`src/rtl/parking_gate_arbiter.sv`:
```
// Arbiter for the shared entry/exit lane: opens one gate at a time, assigns the
// lowest free spot to each entering car and keeps saturating entry/exit totals.
module parking_gate_arbiter #(
  parameter int unsigned TIMEOUT = 20,  // max open cycles while the car stays on its loop
  parameter int unsigned GUARD   = 2    // closed cycles after a gate cycle before IDLE
) (
  input  logic       clk,
  input  logic       rst,
  input  logic [3:0] hour,
  input  logic       arrive_req,
  input  logic       depart_req,
  input  logic [2:0] spot,
  output logic       gate_in_open,
  output logic       gate_out_open,
  output logic [1:0] grant_spot,
  output logic       lot_full,
  output logic [7:0] entries,
  output logic [7:0] exits
);

  typedef enum logic [1:0] {StIdle, StInOpen, StOutOpen, StGuard} state_e;

  localparam logic       DirEntry    = 1'b0;
  localparam logic       DirExit     = 1'b1;
  localparam logic [1:0] NoSpot      = 2'd3;
  localparam logic [3:0] DayEnd      = 4'd8;
  // Timer holds the number of cycles already spent in the state, so the last
  // cycle is reached at value N-1.
  localparam logic [7:0] TimeoutLast = 8'(TIMEOUT - 1);
  localparam logic [7:0] GuardLast   = 8'(GUARD - 1);

  state_e     state_q, state_d;
  logic [7:0] timer_q, timer_d;
  logic       last_dir_q, last_dir_d;
  logic [1:0] grant_q, grant_d;
  logic [7:0] entries_q, entries_d;
  logic [7:0] exits_q, exits_d;
  logic [1:0] free_spot;
  logic       entry_ok;

  assign lot_full = &spot;
  assign entry_ok = arrive_req && !lot_full && (hour != DayEnd);

  // Lowest unoccupied spot; only consulted when the lot is not full.
  always_comb begin
    free_spot = NoSpot;
    if (!spot[0])      free_spot = 2'd0;
    else if (!spot[1]) free_spot = 2'd1;
    else if (!spot[2]) free_spot = 2'd2;
  end

  // Next-state logic: arbitration, open/guard timing and counter updates.
  always_comb begin
    state_d    = state_q;
    timer_d    = timer_q + 8'd1;
    last_dir_d = last_dir_q;
    grant_d    = grant_q;
    entries_d  = entries_q;
    exits_d    = exits_q;
    unique case (state_q)
      StIdle: begin
        timer_d = '0;
        // On a tie, the direction not served last time wins.
        if (entry_ok && (!depart_req || last_dir_q == DirExit)) begin
          state_d    = StInOpen;
          last_dir_d = DirEntry;
          grant_d    = free_spot;
        end else if (depart_req) begin
          state_d    = StOutOpen;
          last_dir_d = DirExit;
        end
      end
      StInOpen: begin
        if (!arrive_req) begin
          state_d = StGuard;
          timer_d = '0;
          if (entries_q != 8'hFF) entries_d = entries_q + 8'd1;
        end else if (timer_q == TimeoutLast) begin
          state_d = StGuard;
          timer_d = '0;
        end
      end
      StOutOpen: begin
        if (!depart_req) begin
          state_d = StGuard;
          timer_d = '0;
          if (exits_q != 8'hFF) exits_d = exits_q + 8'd1;
        end else if (timer_q == TimeoutLast) begin
          state_d = StGuard;
          timer_d = '0;
        end
      end
      StGuard: begin
        if (timer_q == GuardLast) begin
          state_d = StIdle;
          timer_d = '0;
          grant_d = NoSpot;
        end
      end
      default: begin
        state_d = StIdle;
        timer_d = '0;
      end
    endcase
  end

  // State and counter registers with synchronous reset.
  always_ff @(posedge clk) begin
    if (rst) begin
      state_q    <= StIdle;
      timer_q    <= '0;
      last_dir_q <= DirExit;
      grant_q    <= NoSpot;
      entries_q  <= '0;
      exits_q    <= '0;
    end else begin
      state_q    <= state_d;
      timer_q    <= timer_d;
      last_dir_q <= last_dir_d;
      grant_q    <= grant_d;
      entries_q  <= entries_d;
      exits_q    <= exits_d;
    end
  end

  assign gate_in_open  = (state_q == StInOpen);
  assign gate_out_open = (state_q == StOutOpen);
  assign grant_spot    = grant_q;
  assign entries       = entries_q;
  assign exits         = exits_q;

endmodule

```
`config.mk`:
```
export PLATFORM = ihp-sg13g2
export DESIGN_NAME = parking_gate_arbiter
export DESIGN_NICKNAME = d
export VERILOG_FILES = /design/src/rtl/parking_gate_arbiter.sv
export SDC_FILE = /design/constraint.sdc
export NUM_CORES = 1
export LEC_CHECK = 0
export ABC_AREA = 1
export ABC_CLOCK_PERIOD_IN_PS = 2970
export BUFFER_PORTS_ARGS = -buffer_cell sg13g2_buf_4
export CAP_MARGIN = 0
export CORE_MARGIN = 20
export CORE_UTILIZATION = 60
export CTS_CLUSTER_DIAMETER = 60
export DETAILED_ROUTE_END_ITERATION = 6
export PLACE_DENSITY_LB_ADDON = 0.08
export SLEW_MARGIN = 20
export SYNTH_ARGS = -nofsm -noshare
export SYNTH_HDL_FRONTEND = slang
export SYNTH_SLANG_ARGS = --single-unit
export TNS_END_PERCENT = 5
```
`constraint.sdc`:
```
create_clock -name clk -period 2.97 [get_ports clk]
set_input_delay 0.594 -clock clk [delete_from_list [all_inputs] [get_ports clk]]
set_output_delay 0.594 -clock clk [all_outputs]
set_load 0.05 [all_outputs]
```
## Word level (Yosys, flattened, before mapping)

Index checks and enable logic that the tools add are counted.

| word-level totals | value |
|---|---|
| flip-flop bits (word level) | 29 |
| input bits | 11 |
| output and inout bits | 21 |
| logic and storage cells | 57 |

| operators by class | value |
|---|---|
| $add $sub $neg | 3 |
| eq/ne operators | 11 |
| muxes and demuxes | 20 |
| bitwise logic cells | 2 |
| reduce and logical (&&, ||, !) cells | 15 |

Operator list:

| cell | number |
|---|---|
| two-way mux 8 bit | 4 |
| one-hot mux 8 bit (4 select lines) | 1 |
| adder 8 x 1 -> 8 bit, second input constant | 3 |
| two-way mux 2 bit | 10 |
| != test 8 bit, second input constant | 2 |
| AND reduction 3 bit | 4 |
| == test 8 x 1 -> 1 bit, second input constant | 1 |
| == test 8 x 5 -> 1 bit, second input constant | 1 |
| one-hot mux 2 bit (4 select lines) | 1 |
| == test 2 bit, second input constant | 2 |
| != test 2 bit, second input constant | 2 |
| != test 4 bit, second input constant | 1 |
| one-hot mux 2 bit (2 select lines) | 1 |
| AND reduction 2 bit | 2 |
| nonzero test 2 bit | 2 |
| logical AND 1 bit | 3 |
| two-way mux 1 bit | 3 |
| != test 3 bit, second input constant | 1 |
| == test 2 x 1 -> 1 bit, second input constant | 1 |
| zero test 1 bit | 2 |
| zero test 2 bit | 1 |
| NOT 1 bit | 2 |
| logical OR 1 bit | 1 |

## Longest topological paths before layout

Gate-level depths: netlist of run 1.

| logic depth | value |
|---|---|
| depth in word-level cells | 7 |
| gate-level depth with buffers | 9 |
| gate-level depth less buffers | 9 |

## Least setup slack after synthesis of run 1

No wires, ideal clock.

| timing path | value |
|---|---|
| path kind | input to output |
| from | input spot[0] |
| to | output lot_full |
| data arrival time | 0.992 ns |
| required time | 2.376 ns |
| path slack | 1.384 ns |
| stages | 2 |
| path buffers | 0 |
| cells stage by stage | nand2_1 nor2b_1 |

| on the way | value |
|---|---|
| word-level cells in the longest chain between the ends | 1 |

Ends and longest elaborated chain:

| item | line | RTL |
|---|---|---|
| start, declared | 12 | `input logic [2:0] spot,` |
| AND reduction 3 bit | 41 | `assign lot_full = &spot;` |
| end, declared | 16 | `output logic lot_full,` |

No other way between the ends.

## Final worst setup path of run 1

Same ends and word-level chain as after synthesis.

==> impl_metrics.ini, run 1 <==
[worst_setup_path]
worstPathCellList = buf_4 > nand2_1 > nor2b_1 > buf_4
cp_top_family = buffers and inverters
r2r_cells = 8
path_buf_inv = 2
critPathMaxStageDelay_ns = 0.16
critical_path_arrival_ns = 0.98
path_class = input port to output pin
crit_required_ns = 2.38
crit_path_frequent_cell = buf_4
worstPathMaxFanout = 2
cp.depth = 4
worst_setup_path_start_kind = input port
slowest_stage = buf_4
endpoint_kind = output pin

[clock_tree]
ctsResizeCount = 0
postCtsHoldBufs = 0
htree_levels = 3
cts_buffer_depth = 2
cts_setup_buffers = 0
clk_pin_slew_ns = 0.04
cts_made_buffers = 9
cts_sinks = 29
clock-root-buffer = buf_4
clock_latency_ns = 0.22
cts_tree = built

[die]
die_h_um = 110
taps = 0
start_util = 0.656
rows = 17
die-area_mm2 = 0.0121
core_area_mm2 = 0.00447
io_pins = 32
die_w_um = 110

[placement]
io_buffers = 31
numPlacedInstances = 267
dpl.hpwl_um = 4200
gp_congestion = 0.510

[yosys]
ys_ff_latch = 29
synth_area_per_cell_um2 = 14.3
ys_top_cells_by_area = dfrbpq_1 (48%), nand2_1 (8.9%), nor2_1 (6.9%)
ys_warn_count = 1
syn_inst = 206
synth_seq_area_share = 0.484
syn-cell-area_mm2 = 0.00294
ys_types = 25
synth_area_leader_cell = dfrbpq_1
synth_top_area_frac = 0.484

[sta]
finalSetupViolations = 0
tightest_slew_ns = 0.194
fin_crit_ns = 1.58
hold_violations = 0
drv_fanout = 0
slew_headroom = 0.923
rsz0062_at_grt = false
fin_tns_setup_ns = 0
finalMaxSlewViolations = 0
skew_ns = 0.00373
period_share = 0.531
max_freq_mhz = 634

[routing]
first_pass_iters = 4
ant_nets = 0
drc = 0
first_iter_violations = 80
wl_um = 5140
routed_via_density = 5.39
wl_per_cell_um = 18.4
vias = 1505

[cells_and_area]
final_cells = 279
final_nets = 289
final_cell_mix = buf_4 (40), nand2_1 (36), inv_1 (29), dfrbpq_1 (29), tiehi (29)
antennaDiodeCount = 0
fin_util = 0.839
syn_to_final_growth_pct = 27.8
drive_above_1_share = 0.219
final_common_cell = buf_4

[global_routing]
grt_max_degree = 9
grt_pass1_wl_um = 8740
grt-ovfl-total = 0
antenna_found_initial = 0
grt_pass1_vias = 1484
grtUsageTotal = 0.0647

[power]
power_leakage_uw = 0.0690
power.density_mw_per_mm2 = 238
fin_total_pwr_uw = 894
ir_drop_mv = 2.23

[run]
cap_violations = 0

[worst_hold_path]
whs_path_depth = 1
hold_class = flip-flop to flip-flop

[status]
status = completed
==> registers in the layout, summed over array words and instances, names as in the netlist <==
register and count:
exits 8, last_dir_q 1, grant_spot 2, state_q 2
entries 8, timer_q 8
==> final timing paths <==
kind | from | endpoint | slack (ns)
worst max-delay path | spot[0] | lot_full | 1.39
worst min-delay path | timer_q[0] | timer_q[0] | 0.30
worst max register to register | exits[0] | exits[3] | 1.84
worst min register to register | timer_q[0] | timer_q[0] | 0.30
==> metal layers <==
layer   GRT usage  wire, um
Metal2      0.173      2820
Metal3     0.0957      2090
Metal4          0       223
Metal5          0         0
==> Yosys cell counts <==
cell type / n
xor2_1: 4
nand3_1: 16
xnor2_1: 2
and3_1: 1
nor2b_1: 6
o21ai_1: 8
inv_1: 26
dfrbpq_1: 29
a21oi_2: 4
nor2_1: 28
nor4_1: 2
nor4_2: 1
nor3_1: 11
buf_1: 1
nand3b_1: 1
nand2_1: 36
nor2_2: 6
nor2b_2: 2
nand2_2: 5
a21o_1: 1
a21oi_1: 11
tiehi: 1
a22oi_1: 1
nor3_2: 2
inv_2: 1
==> kinds of logic after synthesis <==
logic type / Yosys count / synth area share
AO/OA/AOI/OAI: 25 / 0.0865
XOR/XNOR: 6 / 0.0297
buffers and inverters: 28 / 0.0532
flip-flops: 29 / 0.484
other: 1 / 0.00247
AND/OR/NAND/NOR: 117 / 0.344
==> per-stage QoR <==
stage          instance area (um2)  setup WS, ns  hold WS (ns)
6_report                      3750          1.39         0.304
3_3_place_gp                  3600          1.42         0.282
3_5_place_dp                  3600          1.40         0.293
4_1_cts                       3750          1.40         0.301
2_1_floorplan                 3140          1.38         0.258
5_1_grt                       3750          1.37         0.318
==> power breakdown <==
group	internal [uW]	switching (uW)	total [uW]
clock network	113	94.2	208
registers	549	11.8	560
logic	44.7	81.0	126
==> final cells by class <==
cell class,count,area [um2]
fillers,173,722
tie cells,29,210
inverters,27,149
multi-input cells,148,1350
clock buffers,9,131
repair buffers,34,472
clock inverters,3,16.3
flip-flops and latches,29,1420
Power figures use the tool's default switching activity.
==> run 2, diff against run 1 <==
ABC_CLOCK_PERIOD_IN_PS = 1400   (was 2970)
CORE_UTILIZATION = 50   (was 60)
clock period = 1.4 ns   (was 2.97 ns; I/O delays follow)
==> impl_metrics.ini, run 2 (synthesis results as in run 1) <==
[die]
rows = 19
io_pins = 32
die-area_mm2 = 0.0136
start_util = 0.536
die_h_um = 117
taps = 0
core_area_mm2 = 0.00548
die_w_um = 117

[worst_hold_path]
hp-start = rst
hold_class = input port to flip-flop

[status]
status = completed

[global_routing]
grt_pass1_vias = 1460
grt-busiest-layer = Metal2
grtUsageTotal = 0.0534
grt_pass1_wl_um = 8190
grt_max_degree = 9
grt-ovfl-total = 0
grtUsagemetal4 = 0
use_metal2 = 0.129
antenna_found_initial = 0
grt_use_metal3 = 0.0893

[clock_tree]
cts_made_buffers = 9
ctsResizeCount = 0
cts_buffer_depth = 2
cts_setup_buffers = 0
clock-root-buffer = buf_4
cts_sinks = 29
htree_levels = 3
clk_pin_slew_ns = 0.04
clock_latency_ns = 0.22
postCtsHoldBufs = 0
cts_tree = built

[placement]
placed_area_mm2 = 0.00360
dpl.hpwl_um = 3970
gp_congestion = 0.526
io_buffers = 31

[worst_setup_path]
critical_path.startpoint = exits[0]
crit_required_ns = 1.49
worstPathMaxFanout = 7
path_class = flip-flop to flip-flop
worst_setup_path_start_kind = flip-flop
critical_path_arrival_ns = 1.18
endpoint_kind = flip-flop
r2r_start = exits[0]

[sta]
rsz0062_at_grt = false
drv_fanout = 0
period_share = 0.777
tightest_slew_ns = 0.201
finalMaxSlewViolations = 0
hold_violations = 0
whs_ns = 0.219
finalSetupViolations = 0
skew_ns = 0.00511
fin_crit_ns = 1.09
max_freq_mhz = 920
fin_tns_setup_ns = 0
slew_headroom = 0.920

[power]
p_int_uw = 1500
power.share.clock = 0.237
power_frac_comb = 0.138
pwr-share-seq = 0.626
power_leakage_uw = 0.127
switching_share = 0.209
p_sw_uw = 397
power.density_mw_per_mm2 = 507
ir_drop_mv = 6.53

[routing]
first_iter_violations = 86
first_pass_iters = 4
wl_per_cell_um = 17.8
routed_via_density = 5.05
wl_um = 4950
drc = 0
vias = 1405
ant_nets = 0

[cells_and_area]
antennaDiodeCount = 0
drive_above_1_share = 0.219
syn_to_final_growth_pct = 27.5
final_common_cell = buf_4
final_nets = 288
final_cell_mix = buf_4 (40), nand2_1 (36), inv_1 (29), dfrbpq_1 (29), tiehi (29)
fin_area_mm2 = 0.00374
fillers = 281

[run]
cap_violations = 0
-- run 2: changes by cell type in the layout (fill, tap and decap cells not counted), sizes merged --
| cell | change |
|---|---|
| buf | -1 |
-- run 2: per-stage QoR --
step,power (uW),setup slack (ns),utilization,instances
CTS,1920,0.307,0.683,278
global placement,1460,0.315,0.656,266
detailed placement,1460,0.324,0.656,266
floorplan,1370,0.159,-,234
finish,1900,0.313,0.683,278
global route,1970,0.174,0.683,278
-- run 2: worst paths after layout --
kind | to | cells past startpoint | slack, ns
min | state_q[1] | 2 | 0.22
max reg2reg | exits[4] | 8 | 0.31
min reg2reg | timer_q[0] | 1 | 0.30
max | exits[4] | 8 | 0.31
-- run 2: power by group through the flow --
stage / registers [uW] / logic (uW) / clock network (uW)
global placement: 1200 / 261 / 0
CTS: 1190 / 263 / 466
floorplan: 1230 / 146 / 0
global route: 1190 / 287 / 497
finish: 1190 / 261 / 449
detailed placement: 1200 / 262 / 0
-- run 2: layout make-up --
class	count	area, um2	share of cell area
flip-flops and latches	29	1420	0.380
multi-input cells	148	1350	0.361
repair buffers	33	464	0.124
tie cells	29	210	0.0562
inverters	27	149	0.0397
clock buffers	9	131	0.0349
clock inverters	3	16.3	0.00436
-- run 2: metal layers --
metal	routed length, um	vias to the layer above
Metal5	0	-
Metal2	2580	587
Metal4	94	0
Metal3	2270	19
Metal1	-	799
-- run 2: critical path, stage by stage (launching register included) --
cell and delay, ns:
dfrbpq_1 0.24, nand2_2 0.08, nor2b_2 0.08, nand2_2 0.09, nor3_2 0.11, nand2_2 0.13
nand2_2 0.09, nand2_1 0.07, a21oi_2 0.07
==> run 3, diff against run 2 <==
ABC_AREA = 0   (was 1)
ABC_CLOCK_PERIOD_IN_PS = 900   (was 1400)
clock period = 0.9 ns   (was 1.4 ns; I/O delays follow)
==> impl_metrics.ini, run 3 <==
[status]
status = finished, violations left
violations = setup timing

[sta]
whs_ns = 0.118
slew_headroom = 0.904
max_freq_mhz = 1000
drv_fanout = 0
tightest_slew_ns = 0.240
finalSetupViolations = 18
fin_crit_ns = 1.00
rsz0062_at_grt = true
setup_ws_ns = -0.0997
skew_ns = 0.00744
hold_violations = 0
period_share = 1.11
finalMaxSlewViolations = 0

[worst_setup_path]
endpoint_kind = flip-flop
worst_setup_path_start_kind = flip-flop
timing.rr.end = grant_spot[1]
critical_path_arrival_ns = 1.10
r2r_cells = 5
worstPathMaxFanout = 5
worstSetupEndpoint = grant_spot[1]
r2r_start = state_q[1]
path_class = flip-flop to flip-flop
crit_required_ns = 1.00
r2r_slack_ns = -0.1
critical_path.startpoint = state_q[1]

[clock_tree]
cts_buffer_depth = 2
clock_latency_ns = 0.22
clk_pin_slew_ns = 0.04
htree_levels = 3
cts_sinks = 29
cts_made_buffers = 9
cts_tree = built
clock-root-buffer = buf_4

[power]
p_int_uw = 2400
p_sw_uw = 552
power_frac_comb = 0.133
power.density_mw_per_mm2 = 695
power_leakage_uw = 0.102
switching_share = 0.187
power.share.clock = 0.255
ir_drop_mv = 7.88
pwr-share-seq = 0.613

[cells_and_area]
syn_to_final_growth_pct = 49.8
fin_util = 0.788
final_nets = 305
final_cell_mix = buf_1 (44), buf_4 (34), tiehi (29), dfrbpq_1 (17), nor2_1 (16)
antennaDiodeCount = 0
final_common_cell = buf_1
drive_above_1_share = 0.278

[die]
io_pins = 32
die_h_um = 115
start_util = 0.526
die-area_mm2 = 0.0133
die_w_um = 115
taps = 0
core_area_mm2 = 0.00538
rows = 19

[global_routing]
grtUsageTotal = 0.0644
grtUsagemetal4 = 0.00212
grt_use_metal3 = 0.0958
antenna_found_initial = 0
use_metal2 = 0.170
grt_pass1_wl_um = 9630
grt_pass1_vias = 1609
grt-ovfl-total = 0
grt_max_degree = 9
grt-busiest-layer = Metal2

[routing]
wl_um = 5890
vias = 1595
wl_per_cell_um = 19.7
ant_nets = 0
drc = 0
routed_via_density = 5.33
first_iter_violations = 58
first_pass_iters = 4

[yosys]
synth_area_per_cell_um2 = 16.2
ys_ff_latch = 29
syn-cell-area_mm2 = 0.00283
synth_top_area_frac = 0.502
ys_top_cells_by_area = dfrbpq_1 (50%), nor2_1 (4.6%), a21oi_1 (4.2%)
synth_top_flop_cell = dfrbpq_1
syn_inst = 175
ys_warn_count = 1
synth.top_cells.by_count = dfrbpq_1 (29), nor2_1 (18), a21oi_1 (13), o21ai_1 (12)
synth_most_common_cell = dfrbpq_1
synth_area_leader_cell = dfrbpq_1
ys_types = 30
synth_seq_area_share = 0.502

[run]
cap_violations = 0

[placement]
gp_congestion = 0.568
dp_slack_ns = -0.0976
io_buffers = 31
dpl.hpwl_um = 4620

[worst_hold_path]
hold_class = input port to flip-flop
-- run 3: routing by layer --
| layer | routed length (um) | part of all wire |
|---|---|---|
| Metal2 | 3270 | 0.56 |
| Metal4 | 170 | 0.029 |
| Metal5 | 0 | 0 |
| Metal3 | 2440 | 0.42 |
-- run 3: worst min-delay path by stage --
| stage | start | end | slack, ns | cells after the start |
|---|---|---|---|---|
| final | rst | entries[4] | 0.12 | 2 |
| after detailed placement | last_dir_q | last_dir_q | 0.31 | 2 |
| after global routing | rst | entries[5] | 0.10 | 2 |
| after global placement | last_dir_q | last_dir_q | 0.30 | 2 |
| after CTS | rst | entries[5] | 0.10 | 2 |
| after floorplan | timer_q[0] | timer_q[0] | 0.26 | 1 |
-- run 3: stage by stage --
| step | power [uW] | TNS (ns) | cell area, um2 | std cells |
|---|---|---|---|---|
| finish | 2950 | -0.751 | 4240 | 299 |
| global route | 3060 | -2.19 | 4240 | 299 |
| CTS | 2960 | -0.551 | 4160 | 299 |
| detailed placement | 2140 | -0.602 | 3820 | 277 |
| global placement | 2130 | -0.138 | 3820 | 277 |
| floorplan | 2000 | -1.17 | 3060 | 203 |
-- run 3: layout make-up --
cell class / count / area, um2
multi-input cells: 130 / 1380
tie cells: 29 / 210
inverters: 12 / 72.6
repair buffers: 83 / 954
clock inverters: 3 / 16.3
clock buffers: 13 / 160
flip-flops and latches: 29 / 1440
fillers: 231 / 1140
-- run 3: power by group through the flow --
stage / combinational (uW) / clock (uW) / sequential, uW
6_report: 391 / 751 / 1810
5_1_grt: 419 / 831 / 1810
4_1_cts: 373 / 779 / 1800
3_5_place_dp: 313 / 0 / 1820
3_3_place_gp: 306 / 0 / 1820
2_1_floorplan: 155 / 0 / 1850
-- run 3: worst max-delay path, cell delays in order, from the launching register on --
cell and delay (ns):
dfrbpq_2 0.21, buf_8 0.08, nor2_1 0.09, nand3_1 0.12, o21ai_1 0.19, mux2_1 0.20
-- run 3: logic make-up after synthesis --
family | synth area share
AND/OR/NAND/NOR | 0.307
AO/OA/AOI/OAI | 0.0987
flip-flops | 0.502
buffers and inverters | 0.0333
XOR/XNOR | 0.0308
multiplexers | 0.0256
other | 0.00256
-- run 3: timing repair --
item / in CTS / in global routing
gates resized for setup: 17 / 15
endpoints found under the setup margin: 19 / 35
pin swaps: 7 / 8
cloned: 0 / 0
hold buffers: 0 / 0
setup buffers: 6 / 0
